$ cat config.mk
export PLATFORM = asap7
export DESIGN_NAME = port_alloc_rr
export DESIGN_NICKNAME = d
export VERILOG_FILES = /design/src/rtl/port_alloc_rr_pkg.sv /design/src/rtl/port_alloc_rr_first_free.sv /design/src/rtl/port_alloc_rr.sv
export SDC_FILE = /design/constraint.sdc
export NUM_CORES = 1
export LEC_CHECK = 0
export BUFFER_PORTS_ARGS = -buffer_cell BUFx2_ASAP7_75t_R
export CORE_MARGIN = 1.2
export CORE_UTILIZATION = 40
export CORNER = WC
export CTS_BUF_LIST = BUFx8_ASAP7_75t_R
export DETAILED_ROUTE_END_ITERATION = 8
export PLACE_DENSITY = 0.61
export SLEW_MARGIN = 20
export SYNTH_ARGS = -nofsm -noshare
export SYNTH_HDL_FRONTEND = slang
export SYNTH_SLANG_ARGS = --single-unit
$ cat constraint.sdc
# times in ps, capacitances in fF
create_clock -name clk -period 1330 [get_ports clk]
set_input_delay 266 -clock clk [delete_from_list [all_inputs] [get_ports clk]]
set_output_delay 266 -clock clk [all_outputs]
set_load 1 [all_outputs]
$ cat src/rtl/port_alloc_rr_pkg.sv
// Shared constants for the router port allocator: default switch size, port
// index width and the "no port" code used by the downstream outSel translators.
package port_alloc_rr_pkg;
  localparam int DEF_NUM_CHANNEL = 5;
  localparam int LOG_NUM_PORT    = 3;
  localparam logic [LOG_NUM_PORT-1:0] NO_PORT = 3'd7;
endpackage

$ cat src/rtl/port_alloc_rr_first_free.sv
// Combinational picker: one-hot lowest-index port that is requested and not yet taken.
module rr_first_free #(
  parameter int N = 5
) (
  input  logic [N-1:0] req,
  input  logic [N-1:0] taken,
  output logic [N-1:0] grant
);
  logic [N-1:0] avail;

  assign avail = req & ~taken;
  // Two's-complement trick isolates the lowest set bit.
  assign grant = avail & (~avail + N'(1));
endmodule

$ cat src/rtl/port_alloc_rr.sv
// Registered round-robin output-port allocator: productive pass, then deflection pass.
// Optional deflection statistics counter built when DEFLECT_STAT_EN is defined.
module port_alloc_rr
  import port_alloc_rr_pkg::*;
#(
  parameter int NUM_CHANNEL = DEF_NUM_CHANNEL,
  parameter int PTR_W       = LOG_NUM_PORT,
  parameter int CNT_W       = 16
) (
  input  logic                               clk,
  input  logic                               reset,
  input  logic                               hold,
  input  logic [NUM_CHANNEL-1:0]             req_valid,
  input  logic [NUM_CHANNEL*NUM_CHANNEL-1:0] req_vec,
  output logic [NUM_CHANNEL*NUM_CHANNEL-1:0] alloc,
  output logic [NUM_CHANNEL-1:0]             alloc_valid,
  output logic [PTR_W-1:0]                   prio_ptr,
  output logic [CNT_W-1:0]                   deflect_cnt
);
  localparam int N = NUM_CHANNEL;

  logic [N-1:0]     req_arr    [N];
  logic [PTR_W-1:0] pos_idx    [N];
  logic [N-1:0]     grant_pos  [N];
  logic [N-1:0]     next_slice [N];
  logic [N-1:0]     defl_pos;
  logic [N*N-1:0]   next_alloc;
  logic [N-1:0]     next_valid;

  for (genvar i = 0; i < N; i++) begin : g_unpack
    assign req_arr[i] = req_vec[i*N +: N];
  end

  // Position k in the visiting order holds input (prio_ptr + k) mod N.
  // The taken mask ripples through positions: pass 1 first, then pass 2
  // continues from whatever pass 1 left taken.
  for (genvar k = 0; k < N; k++) begin : g_pos
    logic [PTR_W:0] pos_sum;
    logic [N-1:0]   p1_req, p1_in, p1_grant;
    logic [N-1:0]   p2_req, p2_in, p2_grant;
    logic           in_valid;

    assign pos_sum    = {1'b0, prio_ptr} + (PTR_W+1)'(k);
    assign pos_idx[k] = (pos_sum >= (PTR_W+1)'(N)) ? PTR_W'(pos_sum - (PTR_W+1)'(N))
                                                   : pos_sum[PTR_W-1:0];
    assign in_valid   = req_valid[pos_idx[k]];

    if (k == 0) begin : g_first
      assign p1_in = '0;
      assign p2_in = g_pos[N-1].p1_in | g_pos[N-1].p1_grant;
    end else begin : g_next
      assign p1_in = g_pos[k-1].p1_in | g_pos[k-1].p1_grant;
      assign p2_in = g_pos[k-1].p2_in | g_pos[k-1].p2_grant;
    end

    assign p1_req = in_valid ? req_arr[pos_idx[k]] : '0;
    assign p2_req = (in_valid && p1_grant == '0) ? '1 : '0;

    rr_first_free #(.N(N)) u_pass1 (.req(p1_req), .taken(p1_in), .grant(p1_grant));
    rr_first_free #(.N(N)) u_pass2 (.req(p2_req), .taken(p2_in), .grant(p2_grant));

    assign grant_pos[k] = p1_grant | p2_grant;
    assign defl_pos[k]  = |p2_grant;
  end

  always_comb begin
    for (int i = 0; i < N; i++) next_slice[i] = '0;
    for (int k = 0; k < N; k++) next_slice[pos_idx[k]] = grant_pos[k];
  end

  for (genvar i = 0; i < N; i++) begin : g_pack
    assign next_alloc[i*N +: N] = next_slice[i];
    assign next_valid[i]        = |next_slice[i];
  end

  always_ff @(posedge clk) begin
    if (reset) begin
      alloc       <= '0;
      alloc_valid <= '0;
      prio_ptr    <= '0;
    end else if (!hold) begin
      alloc       <= next_alloc;
      alloc_valid <= next_valid;
      if (|req_valid)
        prio_ptr <= (prio_ptr == PTR_W'(N-1)) ? '0 : prio_ptr + PTR_W'(1);
    end
  end

`ifdef DEFLECT_STAT_EN
  logic [CNT_W:0] cnt_sum;

  assign cnt_sum = {1'b0, deflect_cnt} + (CNT_W+1)'($countones(defl_pos));

  always_ff @(posedge clk) begin
    if (reset)
      deflect_cnt <= '0;
    else if (!hold)
      deflect_cnt <= cnt_sum[CNT_W] ? '1 : cnt_sum[CNT_W-1:0];
  end
`else
  logic unused_defl;

  assign unused_defl = ^defl_pos;
  assign deflect_cnt = '0;
`endif
endmodule

== Yosys cells after proc, flatten, opt, wreduce, memory -nomap -nowiden ==
Index checks and enable logic that the tools add are counted.

* Logic and storage cells: 179
* Bits of input ports: 33
* Register bits: 33
* Output and inout bits: 49

* Add/sub/neg operators: 20
* Eq/ne operators: 1
* $lt $le $gt $ge: 20
* Mux-type cells: 55
* Reductions and logical operators: 22
* Bitwise logic cells: 58

{| class="wikitable"
|+ Operators by type and width
! cell !! count
|-
| 2-to-1 mux 5 bit || 25
|-
| bitwise mux 25 bit || 4
|-
| bitwise AND 5 bit || 19
|-
| inverter 5 bit || 19
|-
| binary-select mux 5 bit (select 3 bit) || 5
|-
| demux 5 bit (select 3 bit) || 5
|-
| OR 5 bit || 13
|-
| adder 5 x 1 -> 5 bit (second input constant) || 10
|-
| OR reduction 5 bit || 6
|-
| bitwise AND 25 bit || 1
|-
| zero test 5 bit || 5
|-
| >= comparator 4 bit (second input constant) || 5
|-
| < comparator 3 x 4 -> 1 bit (second input constant) || 5
|-
| < comparator 4 x 1 -> 1 bit (second input constant) || 5
|-
| inverter 3 -> 4 bit || 5
|-
| 2-to-1 mux 3 bit || 6
|-
| >= comparator 4 x 3 -> 1 bit (second input constant) || 4
|-
| binary-select mux 1 bit (select 3 bit) || 5
|-
| subtractor 3 bit (second input constant) || 5
|-
| logical AND 1 bit || 10
|-
| adder 3 x 2 -> 4 bit (second input constant) || 2
|-
| 2-to-1 mux 1 bit || 5
|-
| adder 3 x 1 -> 4 bit (second input constant) || 1
|-
| adder 3 x 3 -> 4 bit (second input constant) || 1
|-
| other kinds (5) || 5
|}

== Logic depth before layout (Yosys ltp) ==
Gate-level depths: netlist of run 1.

* Word-level depth: 66
* Depth in mapped cells: 23
* Depth with buffers taken out: 15

== Cells and area by module ==
A second synthesis of run 1 with hierarchy kept.

* Cell total of the unflattened synthesis: 868
* Area total of the unflattened synthesis: 85.935 um2

{| class="wikitable"
|+ Modules (own cells, without submodules)
! module !! area an instance (um2) !! seq. area each (um2) !! times used !! cells an instance
|-
| port_alloc_rr || 72.521 || 9.623 || 1 || 698
|-
| rr_first_free || 1.341 || 0.000 || 10 || 17
|}

== Worst setup path before layout of run 1 ==
OpenSTA, ideal clock, no wires.

* Kind: input port to flip-flop
* Start: input req_valid[2]
* End: register alloc[14]
* Buffers on the path: 6
* Arrival time: 1135.5 ps
* Setup time: 7.9 ps
* Data required time: 1322.1 ps
* Stages on the path: 21
* Path slack: 186.6 ps
* Path through: AND2x4 > AO21x1 > AO32x1 > OA22x2 > BUFx6f > AO21x1 > AO32x1 > BUFx6f > OA211x2 > BUFx6f > OA211x2 > BUFx6f > AND3x1 > BUFx6f > OA211x2 > OR3x1 > OA211x2 > OA21x2 > AO221x1 > OA211x2 > BUFx6f

* Longest elaborated chain between the ends: 61
* Elaborated cells between the ends (all ways): 96
* Those cells by class: add/sub (10); mux (24); bitwise (52); reduce/logical (10)

{| class="wikitable"
|+ RTL lines
! element !! RTL line !! RTL
|-
| start, declared || port_alloc_rr.sv:13 || <nowiki>input logic [NUM_CHANNEL-1:0] req_valid,</nowiki>
|-
| binary-select mux 1 bit (select 3 bit) || port_alloc_rr.sv:46 || <nowiki>assign in_valid = req_valid[pos_idx[k]];</nowiki>
|-
| 2-to-1 mux 1 bit (implied by the code) || port_alloc_rr.sv:46 ||
|-
| 2-to-1 mux 5 bit || port_alloc_rr.sv:56 || <nowiki>assign p1_req = in_valid ? req_arr[pos_idx[k]] : '0;</nowiki>
|-
| inverter 5 bit || port_alloc_rr_first_free.sv:13 || <nowiki>assign grant = avail & (~avail + N'(1));</nowiki>
|-
| adder 5 x 1 -> 5 bit || port_alloc_rr_first_free.sv:13 ||
|-
| bitwise AND 5 bit || port_alloc_rr_first_free.sv:13 ||
|-
| inverter 5 bit || port_alloc_rr_first_free.sv:11 || <nowiki>assign avail = req & ~taken;</nowiki>
|-
| bitwise AND 5 bit || port_alloc_rr_first_free.sv:11 ||
|-
| (+45 left out) || n/a ||
|-
| OR 5 bit || port_alloc_rr.sv:53 || <nowiki>assign p2_in = g_pos[k-1].p2_in | g_pos[k-1].p2_grant;</nowiki>
|-
| inverter 5 bit || port_alloc_rr_first_free.sv:11 ||
|-
| bitwise AND 5 bit || port_alloc_rr_first_free.sv:11 ||
|-
| inverter 5 bit || port_alloc_rr_first_free.sv:13 ||
|-
| adder 5 x 1 -> 5 bit || port_alloc_rr_first_free.sv:13 ||
|-
| bitwise AND 5 bit || port_alloc_rr_first_free.sv:13 ||
|-
| OR 5 bit || port_alloc_rr.sv:62 || <nowiki>assign grant_pos[k] = p1_grant | p2_grant;</nowiki>
|-
| bitwise mux 25 bit * || port_alloc_rr.sv:68 || <nowiki>for (int k = 0; k < N; k++) next_slice[pos_idx[k]] = grant_pos[k];</nowiki>
|-
| end signal, assigned || port_alloc_rr.sv:82 || <nowiki>alloc <= next_alloc;</nowiki>
|-
| end, declared || port_alloc_rr.sv:15 || <nowiki>output logic [NUM_CHANNEL*NUM_CHANNEL-1:0] alloc,</nowiki>
|}

Mark *: on every way between the ends. The rest lies on a longest branch, timed or not. The select of a mux whose other input is x is not followed.
A chain may end at the register's enable or synchronous reset.

== Worst setup path after layout of run 1 ==
* Start: register prio_ptr[1]
* End: register alloc[14]

* Longest elaborated chain between the ends: 65
* Elaborated cells between the ends (all ways): 160
* Those cells by class: add/sub (19); order compare (15); mux (54); bitwise (57); reduce/logical (15)

{| class="wikitable"
|+ RTL lines
! element !! RTL line !! RTL
|-
| start, declared || port_alloc_rr.sv:17 || <nowiki>output logic [PTR_W-1:0] prio_ptr,</nowiki>
|-
| start signal, assigned || port_alloc_rr.sv:85 || <nowiki>prio_ptr <= (prio_ptr == PTR_W'(N-1)) ? '0 : prio_ptr + PTR_W'(1);</nowiki>
|-
| subtractor 3 bit / >= comparator 3 bit (equally long branches) || port_alloc_rr.sv:44 || <nowiki>assign pos_idx[k] = (pos_sum >= (PTR_W+1)'(N)) ? PTR_W'(pos_sum - (PTR_W+1)'(N))</nowiki>
|-
| 2-to-1 mux 3 bit || port_alloc_rr.sv:44 ||
|-
| inverter 3 -> 4 bit (implied by the code) || port_alloc_rr.sv:56, port_alloc_rr.sv:68 ||
|-
| binary-select mux 5 bit (select 3 bit) || port_alloc_rr.sv:56 ||
|-
| 2-to-1 mux 5 bit (implied by the code) (2 in a row) || port_alloc_rr.sv:56 ||
|-
| 2-to-1 mux 5 bit || port_alloc_rr.sv:56 ||
|-
| inverter 5 bit || port_alloc_rr_first_free.sv:13 ||
|-
| adder 5 x 1 -> 5 bit || port_alloc_rr_first_free.sv:13 ||
|-
| (+48 left out) || n/a ||
|-
| OR 5 bit || port_alloc_rr.sv:53 ||
|-
| inverter 5 bit || port_alloc_rr_first_free.sv:11 ||
|-
| bitwise AND 5 bit || port_alloc_rr_first_free.sv:11 ||
|-
| inverter 5 bit || port_alloc_rr_first_free.sv:13 ||
|-
| adder 5 x 1 -> 5 bit || port_alloc_rr_first_free.sv:13 ||
|-
| bitwise AND 5 bit || port_alloc_rr_first_free.sv:13 ||
|-
| OR 5 bit || port_alloc_rr.sv:62 ||
|-
| bitwise mux 25 bit * || port_alloc_rr.sv:68 ||
|}

Marks and branches as above.

==> results of run 1 <==
## layer usage
metal | vias to the layer above | wire length, µm
M2 | 4509 | 978
M3 | 727 | 1330
M4 | 70 | 344
M6 | 0 | 0
M5 | 0 | 64
M1 | 3076 | -
M7 | - | 0
## cell families (layout without fill, tap and decap cells)
logic type | count (synthesis) | after routing | share of synthesized area, %
adder cells (fa/ha/maj) | 5 | 5 | 0.706
buffers and inverters | 158 | 141 | 12.6
flip-flops | 33 | 33 | 10.4
other | 1 | 16 | 0.0471
AND/OR/NAND/NOR | 259 | 259 | 26.0
AO/OA/AOI/OAI | 361 | 361 | 49.1
XOR/XNOR | 7 | 7 | 1.21
## per-stage QoR
step	power, µW	utilization, %	setup slack, ps
6_report	176	42.1	148
5_1_grt	181	42.1	123
4_1_cts	174	42.0	163
3_5_place_dp	154	41.4	133
3_3_place_gp	153	41.4	145
2_1_floorplan	143	-	187
## critical path, cell delays in order, from the launching register on
cell and delay [ps]:
DFFHQNx3 155, INVx3 84, BUFx6f 69, AND3x1 87, OR4x1 50, AND3x1 53, AOI22x1 67, AO21x1 85
AO21x1 63, OA211x2 92, NAND3x2 54, NAND2x1 31, OA211x2 63, OA211x2 54, OA21x2 48, AO221x1 48
OA211x2 56
## final cells by class
type	instances	area share [%]
clock buffers	6	1.11
clock inverters	2	0.123
inverters	54	2.57
multi-input cells	632	75.5
flip-flops and latches	33	10.2
well taps	110	3.38
tie cells	16	0.738
repair buffers	79	6.38
## Yosys cell counts (all sizes together)
cell	count	area share (%)
BUF	104	10
AND2	91	8.8
AO21	84	7.9
INV	54	2.6
AO221	51	8.0
NAND2	47	4.4
OA211	46	5.8
OA21	38	4.2
AND3	34	3.2
DFFHQN	33	10
AO32	25	3.1
OAI21	22	2.8
NOR2	20	1.9
OR3	19	1.8
AOI211	17	3.2
AOI21	16	2.0
OR4	14	1.5
OR2	11	1.0
AND4	10	1.1
AO211	9	2.3
AO22	8	1.1
AO31	7	1.8
AOI22	7	1.1
OAI22	6	0.94
AO222	5	0.94
MAJ	5	0.71
NAND3	5	1.0
NOR3	5	0.86
OA22	5	0.78
OA31	5	1.2
XNOR2	5	0.86
AOI221	4	0.88
AND5	3	0.38
OA33	3	0.47
OA221	2	0.50
XOR2	2	0.35
AO33	1	0.16
TIELO	1	0.047
## how the worst min path moves through the flow
stage | startpoint | endpoint | slack (ps) | cells after the start
2_1_floorplan | alloc[18]$_SDFFE_PP0N_ | alloc[18]$_SDFFE_PP0N_ | 84 | 1
3_3_place_gp | alloc[18]$_SDFFE_PP0N_ | alloc[18]$_SDFFE_PP0N_ | 90 | 1
3_5_place_dp | alloc[18]$_SDFFE_PP0N_ | alloc[18]$_SDFFE_PP0N_ | 89 | 1
4_1_cts | alloc[18]$_SDFFE_PP0N_ | alloc[18]$_SDFFE_PP0N_ | 90 | 1
5_1_grt | alloc[18]$_SDFFE_PP0N_ | alloc[18]$_SDFFE_PP0N_ | 94 | 1
6_report | alloc[3]$_SDFFE_PP0N_ | alloc[3]$_SDFFE_PP0N_ | 92 | 1
## sequential cells by signal (all words and copies together), names as in the netlist
register / count
alloc: 25
prio_ptr: 3
alloc_valid: 5
## report_power, final
part	internal, µW	switching [µW]
combinational	55.1	71.1
sequential	26.7	1.25
clock	12.3	8.24
total	94.1	80.6
==> summary.txt, run 1 <==
Global route
  • Gr usage total: 10.2%
  • Grt M2 use: 24.2%
  • M3 Use GR: 21.0%
  • Maximum number of pins on one net before global-route repair: 62
  • M4 GRT Util: slightly above 2%
  • Gr ovfl total: 0
  • Vias in the first global route: 7133
  • First-pass GRT wire length: 4.01 mm
  • Top Usage Layer GRT: M2

Routing
  • DRC viols: 0
  • First-iteration detailed-routing DRC count: 400
  • Drt total wl: about 2.7 mm
  • Drt first pass iters: 4
  • Vias/cell: 8.99
  • Via count: 8382
  • Drt wl/cell: 2.91 µm
  • Antenna viol nets, final: 0

Layout
  • ANT cells: 0
  • Fin nets: 854
  • Filler cells: 1217
  • Area of the multi-input gates: between 70 and 80 µm²
  • Commonest non-fill, non-tap cells in the layout: 88 x AND2x2, 84 x AO21x1, 73 x BUFx2
  • Design area: 94.8 µm²
  • Commonest non-fill, non-tap cell in the layout: AND2x2
  • Syn-to-layout area delta: 2.04%
  • Register Area: 9.70 µm²
  • Final Instance Count excl. Fillers: 932
  • Fraction of layout cells with a size suffix above 1: 40.0%

Power and ir drop
  • Pwr Density: about 1900 nW/µm²
  • Worst vdd ir: 0.822 mV
  • Leakage: 1.06 µW

Clocking
  • Post-cts resize count: 0
  • Clock root buffer master: BUFx8
  • Clock Sink Count: 33
  • Post CTS Setup Buffer Count: 0
  • CTS tree: done
  • CTS Buf Count: 5
  • H-tree Lvls: 2
  • Clock transition at path regs: 22 ps
  • Worst-skew pair later-pin latency: 68 ps
  • CTS Buffer Depth: 2
  • Post-cts hold buffer count: 0

Critical path
  • Crit. Startpoint: prio_ptr[1]$_SDFFE_PP0P_
  • Reg-to-reg slack, setup: roughly 150 ps
  • FF-to-FF End: alloc[14]$_SDFFE_PP0N_
  • Worst setup SP type: register
  • Worst Path Max Fanout: 28
  • CP Class: register to register
  • WP data arrival: 1246 ps
  • Worst setup path end: alloc[14]$_SDFFE_PP0N_
  • CP endpoint kind: register
  • Cells on worst reg2reg path: 16
  • Worst endpoint required time: 1394 ps
  • Reg2reg start: prio_ptr[1]$_SDFFE_PP0P_

Timing
  • Fin. max-slew vios: 0
  • Final hold vios: 0
  • Final hold slack: 91.5 ps
  • Headroom to the max-slew limit: 32.5%
  • Worst Max-Slew Pin Slew: 216 ps
  • Clock skew: 3.82 ps
  • Setup TNS: 0 ps
  • RSZ-0062 raised after global routing: false
  • Fin crit share: between 80% and 90%
  • Final setup viols: 0
  • Post-route minimum period: 1182 ps
  • Max Freq: 846 MHz

Floorplanning
  • Initial core utilization: 41.2%
  • Die Y: between 15 and 20 µm
  • Cell Rows: 55
  • Die extent in x: 17.6 µm
  • CORE AREA: 225 µm²
  • IO Count: 82
  • Die ar.: 311 µm²

Synthesis
  • Synth Warn #: 1
  • Cell count after synthesis: 824
  • Synth Register Bits: 33
  • Seq/Total Area, Yosys: around 10%
  • Netlist Area Pre-Place: 92.9 µm²
  • Synthesized area per cell: 0.113 µm²
  • Library cells used by synthesis: 47

Status
  • Outcome: completed

Placement
  • Placed cell count: 922
  • DP HPWL: between 2 and 2.5 mm
  • GP Congestion: 0.637
  • I/O Buffers: 65
  • Placement-stage cell area: 93.4 µm²

Run
  • Max-cap violation count: 0

Min path
  • HP Class: register to register
(Power assumes the default switching activity.)
==> run 2, diff against run 1 <==
--- a/config.mk
+++ b/config.mk
@@ -6,7 +6,6 @@
 export NUM_CORES = 1
 export LEC_CHECK = 0
 export BUFFER_PORTS_ARGS = -buffer_cell BUFx2_ASAP7_75t_R
-export CORE_MARGIN = 1.2
 export CORE_UTILIZATION = 40
 export CORNER = WC
 export CTS_BUF_LIST = BUFx8_ASAP7_75t_R
==> constraint.sdc (replaced) <==
# times in ps, capacitances in fF
create_clock -name clk -period 1228 [get_ports clk]
set_input_delay 245.6 -clock clk [delete_from_list [all_inputs] [get_ports clk]]
set_output_delay 245.6 -clock clk [all_outputs]
set_load 1 [all_outputs]
==> summary.txt, run 2 (synthesized netlist as in run 1, its figures left out) <==
Layout
  • Top reg by flops: alloc (unchanged)
  • Fin nets: 864 (was 854)
  • Area of the multi-input gates: 71.6 µm² (unchanged)
  • Commonest non-fill, non-tap cell in the layout: AND2x2 (unchanged)
  • Design area: 95.7 µm² (was 94.8 µm²)
  • Syn-to-layout area delta: 3.00% (was 2.04%)
  • Filler cells: 1278 (was 1217)
  • Fraction of layout cells with a size suffix above 1: 40.7% (was 40.0%)
  • Largest register FFs: 25 (unchanged)
  • Register Area: 9.70 µm² (unchanged)
  • Largest regs: alloc (25), alloc_valid (5), prio_ptr (3) (unchanged)
  • Commonest non-fill, non-tap cells in the layout: 88 x AND2x2, 84 x AO21x1, 82 x BUFx2 (was 88 x AND2x2, 84 x AO21x1, 73 x BUFx2)
  • ANT cells: 0 (unchanged)

Status
  • Outcome: completed (unchanged)

Timing
  • Worst Max-Slew Pin Slew: 242 ps (was 216 ps)
  • Setup TNS: 0 ps (unchanged)
  • Headroom to the max-slew limit: 24.5% (was 32.5%)
  • Fin crit share: 91.4% (was 88.9%)
  • Fin. max-slew vios: 0 (unchanged)
  • RSZ-0062 raised after global routing: false (unchanged)
  • Clock skew: 4.15 ps (was 3.82 ps)
  • Final setup viols: 0 (unchanged)
  • Max Freq: 891 MHz (was 846 MHz)
  • Final hold vios: 0 (unchanged)
  • Post-route minimum period: 1122 ps (was 1182 ps)

Floorplanning
  • Die Y: 17.2 µm (was 17.6 µm)
  • Die ar.: 297 µm² (was 311 µm²)
  • Cell Rows: 56 (was 55)
  • Initial core utilization: 40.5% (was 41.2%)
  • CORE AREA: 229 µm² (was 225 µm²)
  • Die extent in x: 17.2 µm (was 17.6 µm)
  • IO Count: 82 (unchanged)

Critical path
  • CP Cell Sequence: BUFx6f > AND2x4 > AND2x2 > BUFx2 > OR2x2 > AO22x1 > AND2x2 > OR4x1 > NOR2x1 > NAND2x1 > AND3x1 > OA211x2 > OR3x1 > OA211x2 > OA21x2 > AO221x1 > OA211x2 (was INVx3 > BUFx6f > AND3x1 > OR4x1 > AND3x1 > AOI22x1 > AO21x1 > AO21x1 > OA211x2 > NAND3x2 > NAND2x1 > OA211x2 > OA211x2 > OA21x2 > AO221x1 > OA211x2)
  • Critical path depth in cells: 17 (was 16)
  • CP Class: register to register (unchanged)
  • CP Buf/Inv Count: 2 (unchanged)
  • Cell family with most CP delay: simple AND/OR/NAND/NOR gates (was compound AO/OA/AOI/OAI gates)
  • WP data arrival: 1185 ps (was 1246 ps)
  • CP peak stage delay: 117 ps (was 155 ps)
  • Cell mode on critical path: OA211x2 (unchanged)
  • Worst Path Max Fanout: 68 (was 28)
  • Cells on worst reg2reg path: 17 (was 16)
  • Worst setup SP type: register (unchanged)
  • Worst path slowest cell: DFFHQNx3 (unchanged)
  • CP endpoint kind: register (unchanged)
  • Worst endpoint required time: 1290 ps (was 1394 ps)

Clocking
  • Post CTS Setup Buffer Count: 0 (unchanged)
  • CTS Buf Count: 5 (unchanged)
  • Clock Sink Count: 33 (unchanged)
  • CTS Buffer Depth: 2 (unchanged)
  • Clock transition at path regs: 23 ps (was 22 ps)
  • CTS tree: done (unchanged)
  • Post-cts resize count: 0 (unchanged)
  • Post-cts hold buffer count: 0 (unchanged)
  • H-tree Lvls: 2 (unchanged)
  • Worst-skew pair later-pin latency: 68 ps (about the same)
  • Clock root buffer master: BUFx8 (unchanged)

Power and ir drop
  • Net Sw Power: 87.5 µW (was 80.6 µW)
  • Pwr Density: 2000 nW/µm² (was 1850 nW/µm²)
  • Register share of total power: 15.7% (was 16.0%)
  • Logic pwr share: 72.7% (was 72.4%)
  • Leakage: 1.08 µW (was 1.06 µW)
  • Clock share of power: 11.6% (was 11.7%)
  • Worst vdd ir: 0.859 mV (was 0.822 mV)
  • Internal Dissipation: 103 µW (was 94.1 µW)
  • Switching Fraction: 45.7% (was 45.8%)

Global route
  • Maximum number of pins on one net before global-route repair: 69 (was 62)
  • Gr ovfl total: 0 (unchanged)
  • First-pass GRT wire length: 3.99 mm (was 4.01 mm)
  • Vias in the first global route: 7051 (was 7133)
  • Gr usage total: 10.4% (was 10.2%)

Placement
  • Placement-stage cell area: 94.3 µm² (was 93.4 µm²)
  • I/O Buffers: 65 (unchanged)
  • GP Congestion: 0.623 (was 0.637)
  • DP HPWL: 2.06 mm (was 2.09 mm)

Run
  • Max-cap violation count: 0 (unchanged)

Routing
  • Vias/cell: 8.89 (was 8.99)
  • Via count: 8395 (was 8382)
  • Antenna viol nets, final: 0 (unchanged)
  • Drt total wl: 2.67 mm (was 2.71 mm)
  • First-iteration detailed-routing DRC count: 325 (was 400)
  • DRC viols: 0 (unchanged)
  • Drt first pass iters: 4 (unchanged)
  • Drt wl/cell: 2.83 µm (was 2.91 µm)

Min path
  • Hold path depth: 1 (unchanged)
  • HP Class: register to register (unchanged)
## run 2: changes by cell type in the layout (fill, tap and decap cells not counted)
cell    change
BUFx3       -1
BUFx5       +1
BUFx6f      +1
BUFx2       +9
## run 2: per-stage QoR
step | worst slack, ps | power [µW] | cells | utilization (%) | hold slack (ps)
after floorplan | 105 | 154 | 839 | - | 83.8
after global placement | 88.0 | 168 | 934 | 41.1 | 88.9
after detailed placement | 82.9 | 168 | 934 | 41.1 | 86.4
after CTS | 120 | 190 | 942 | 41.6 | 89.8
after global routing | 84.0 | 198 | 944 | 41.7 | 94.1
final | 106 | 191 | 944 | 41.7 | 88.9
## run 2: layout make-up
| type | count | area share (%) |
|---|---|---|
| inverter | 54 | 2.54 |
| clock inverter | 2 | 0.122 |
| tie | 16 | 0.731 |
| multi-input combinational | 632 | 74.8 |
| clock buffer | 6 | 1.10 |
| timing repair buffer | 89 | 7.19 |
| sequential | 33 | 10.1 |
| tap | 112 | 3.41 |
## run 2: final timing paths
check / from / end / slack (ps)
max: prio_ptr[1]$_SDFFE_PP0P_ / alloc[14]$_SDFFE_PP0N_ / 106
min: alloc[3]$_SDFFE_PP0N_ / alloc[3]$_SDFFE_PP0N_ / 89
max reg2reg: prio_ptr[1]$_SDFFE_PP0P_ / alloc[14]$_SDFFE_PP0N_ / 106
min reg2reg: alloc[3]$_SDFFE_PP0N_ / alloc[3]$_SDFFE_PP0N_ / 89
## run 2: power groups by stage
stage          Clock [µW]  Combinational (µW)  Sequential (µW)
3_3_place_gp            0                 137             30.8
5_1_grt              23.1                 145             30.1
2_1_floorplan           0                 124             30.6
4_1_cts              22.3                 138             30.1
6_report             22.2                 139             30.0
3_5_place_dp            0                 137             30.8
## run 2: per-layer routing
| metal | part of all wire, % | wire, µm | GRT usage, % | up-vias |
|---|---|---|---|---|
| M2 | 37 | 1000 | 25.4 | 4602 |
| M4 | 12 | 317 | 2.33 | 59 |
| M5 | 1.6 | 43 | 1.31 | 0 |
| M1 | - | - | - | 3096 |
| M3 | 49 | 1310 | 21.1 | 638 |
| M7 | 0 | 0 | 0 | - |
| M6 | 0 | 0 | 0 | 0 |
==> run 3, diff against run 2 <==
--- a/config.mk
+++ b/config.mk
@@ -6,6 +6,7 @@
 export NUM_CORES = 1
 export LEC_CHECK = 0
 export BUFFER_PORTS_ARGS = -buffer_cell BUFx2_ASAP7_75t_R
+export CORE_MARGIN = 1
 export CORE_UTILIZATION = 40
 export CORNER = WC
 export CTS_BUF_LIST = BUFx8_ASAP7_75t_R
==> constraint.sdc (replaced) <==
# times in ps, capacitances in fF
create_clock -name clk -period 1230 [get_ports clk]
set_input_delay 246 -clock clk [delete_from_list [all_inputs] [get_ports clk]]
set_output_delay 246 -clock clk [all_outputs]
set_load 1 [all_outputs]
==> summary.txt, run 3 (synthesized netlist as in run 1, its figures left out) <==
Status
  • Outcome: completed (unchanged)

Layout
  • Design area: 95.2 µm² (was 95.7 µm²)
  • Fin nets: 863 (was 864)
  • Largest regs: alloc (25), alloc_valid (5), prio_ptr (3) (unchanged)
  • Top reg by flops: alloc (unchanged)
  • Syn-to-layout area delta: 2.48% (was 3.00%)
  • Fraction of layout cells with a size suffix above 1: 40.6% (was 40.7%)
  • Filler cells: 1207 (was 1278)
  • ANT cells: 0 (unchanged)
  • Commonest non-fill, non-tap cells in the layout: 88 x AND2x2, 84 x AO21x1, 83 x BUFx2 (was 88 x AND2x2, 84 x AO21x1, 82 x BUFx2)
  • Area of the multi-input gates: 71.6 µm² (unchanged)
  • Largest register FFs: 25 (unchanged)
  • Register Area: 9.70 µm² (unchanged)
  • Commonest non-fill, non-tap cell in the layout: AND2x2 (unchanged)

Power and ir drop
  • Leakage: 1.07 µW (was 1.08 µW)
  • PnR Total Power: 188 µW (was 191 µW)
  • Worst vdd ir: 1.01 mV (was 0.859 mV)
  • Logic pwr share: 73.4% (was 72.7%)
  • Internal Dissipation: 100 µW (was 103 µW)
  • Switching Fraction: 46.2% (was 45.7%)
  • Clock share of power: 10.3% (was 11.6%)
  • Pwr Density: 1970 nW/µm² (was 2000 nW/µm²)
  • Register share of total power: 16.3% (was 15.7%)
  • Net Sw Power: 86.7 µW (was 87.5 µW)

Clocking
  • CTS tree: done (unchanged)
  • Post-cts resize count: 0 (unchanged)
  • Clock transition at path regs: 20 ps (was 23 ps)
  • Post-cts hold buffer count: 0 (unchanged)
  • CTS Buf Count: 5 (unchanged)
  • Post CTS Setup Buffer Count: 0 (unchanged)
  • H-tree Lvls: 2 (unchanged)
  • Worst-skew pair later-pin latency: 66 ps (was 68 ps)
  • Clock Sink Count: 33 (unchanged)
  • CTS Buffer Depth: 2 (unchanged)
  • Clock root buffer master: BUFx8 (unchanged)

Floorplanning
  • Die ar.: 297 µm² (unchanged)
  • Cell Rows: 56 (unchanged)
  • CORE AREA: 229 µm² (unchanged)
  • IO Count: 82 (unchanged)
  • Die extent in x: 17.2 µm (unchanged)
  • Die Y: 17.2 µm (unchanged)
  • Initial core utilization: 40.5% (unchanged)

Global route
  • First-pass GRT wire length: 3.95 mm (was 3.99 mm)
  • Gr ovfl total: 0 (unchanged)
  • Gr usage total: 10.3% (was 10.4%)
  • Vias in the first global route: 7112 (was 7051)
  • Maximum number of pins on one net before global-route repair: 51 (was 69)

Timing
  • Final hold slack: 89.5 ps (was 88.9 ps)
  • Fin crit share: 93.0% (was 91.4%)
  • Final setup viols: 0 (unchanged)
  • Worst Max-Slew Pin Slew: 165 ps (was 242 ps)
  • Clock skew: 2.87 ps (was 4.15 ps)
  • Max Freq: 874 MHz (was 891 MHz)
  • Final hold vios: 0 (unchanged)
  • Post-route minimum period: 1144 ps (was 1122 ps)
  • Setup TNS: 0 ps (unchanged)
  • Headroom to the max-slew limit: 48.5% (was 24.5%)
  • Setup WS post-layout: 85.8 ps (was 106 ps)
  • RSZ-0062 raised after global routing: false (unchanged)
  • Fin. max-slew vios: 0 (unchanged)

Routing
  • Vias/cell: 8.90 (was 8.89)
  • Drt first pass iters: 4 (unchanged)
  • Antenna viol nets, final: 0 (unchanged)
  • First-iteration detailed-routing DRC count: 381 (was 325)
  • Drt total wl: 2.65 mm (was 2.67 mm)
  • Via count: 8393 (was 8395)
  • DRC viols: 0 (unchanged)
  • Drt wl/cell: 2.81 µm (was 2.83 µm)

Placement
  • I/O Buffers: 65 (unchanged)
  • Placement-stage cell area: 94.2 µm² (was 94.3 µm²)
  • Place WS: 81.6 ps (was 82.9 ps)
  • GP Congestion: 0.636 (was 0.623)
  • DP HPWL: 2.08 mm (was 2.06 mm)

Critical path
  • CP endpoint kind: register (unchanged)
  • CP peak stage delay: 154 ps (was 117 ps)
  • Worst setup SP type: register (unchanged)
  • Worst path slowest cell: DFFHQNx3 (unchanged)
  • Worst Path Max Fanout: 20 (was 68)
  • WP data arrival: 1206 ps (was 1185 ps)
  • Cell mode on critical path: OA211x2 (unchanged)
  • CP Cell Sequence: BUFx3 > AND2x2 > NAND2x1 > OA22x2 > AND4x1 > AOI21x1 > OR4x1 > AND4x1 > OA211x2 > OA211x2 > OR3x1 > OA211x2 > OA21x2 > AO221x1 > OA211x2 (was BUFx6f > AND2x4 > AND2x2 > BUFx2 > OR2x2 > AO22x1 > AND2x2 > OR4x1 > NOR2x1 > NAND2x1 > AND3x1 > OA211x2 > OR3x1 > OA211x2 > OA21x2 > AO221x1 > OA211x2)
  • Worst endpoint required time: 1292 ps (was 1290 ps)
  • CP Class: register to register (unchanged)

Run
  • Max-cap violation count: 0 (unchanged)

Min path
  • HP Class: register to register (unchanged)
-- run 3: cell type report --
cell class | instances | area share, %
clock buffer | 5 | 0.919
tie | 16 | 0.735
clock inverter | 3 | 0.153
timing repair buffer | 88 | 6.87
inverter | 54 | 2.56
multi-input combinational | 632 | 75.1
tap | 112 | 3.43
sequential | 33 | 10.2
-- run 3: critical path: cells and delay by family (launching register included) --
| kind | cells | cell delay (ps) |
|---|---|---|
| DFF | 1 | 154 |
| and+or+nand+nor | 6 | 412 |
| AOI/OAI and AO/OA | 8 | 485 |
| buffers and inverters | 1 | 77 |
-- run 3: power by group through the flow --
stage	combinational [µW]	clock (µW)	sequential [µW]
2_1_floorplan	124	0	30.5
3_3_place_gp	136	0	31.4
3_5_place_dp	136	0	31.4
4_1_cts	136	19.7	30.7
5_1_grt	143	20.6	30.8
6_report	138	19.4	30.7
-- run 3: routing by layer --
metal  routed length, µm  up-vias  global-route usage, %
M7                     0        -                      0
M2                   990     4528                   25.2
M6                     0        0                      0
M4                   303       74                   1.73
M5                    69        0                   2.00
M1                     -     3094                      -
M3                  1290      697                   20.9
-- run 3: through the flow --
stage	util (%)	instances
floorplan	-	839
global placement	41.1	935
detailed placement	41.1	935
CTS	41.5	943
global route	41.5	943
finish	41.5	943
-- run 3: final timing paths --
path                            cells after the start                     start                     end  slack (ps)
worst max-delay path                               15  prio_ptr[0]$_SDFFE_PP0P_  alloc[14]$_SDFFE_PP0N_          86
worst min-delay path                                1     alloc[3]$_SDFFE_PP0N_   alloc[3]$_SDFFE_PP0N_          89
worst max register to register                     15  prio_ptr[0]$_SDFFE_PP0P_  alloc[14]$_SDFFE_PP0N_          86
worst min register to register                      1     alloc[3]$_SDFFE_PP0N_   alloc[3]$_SDFFE_PP0N_          89
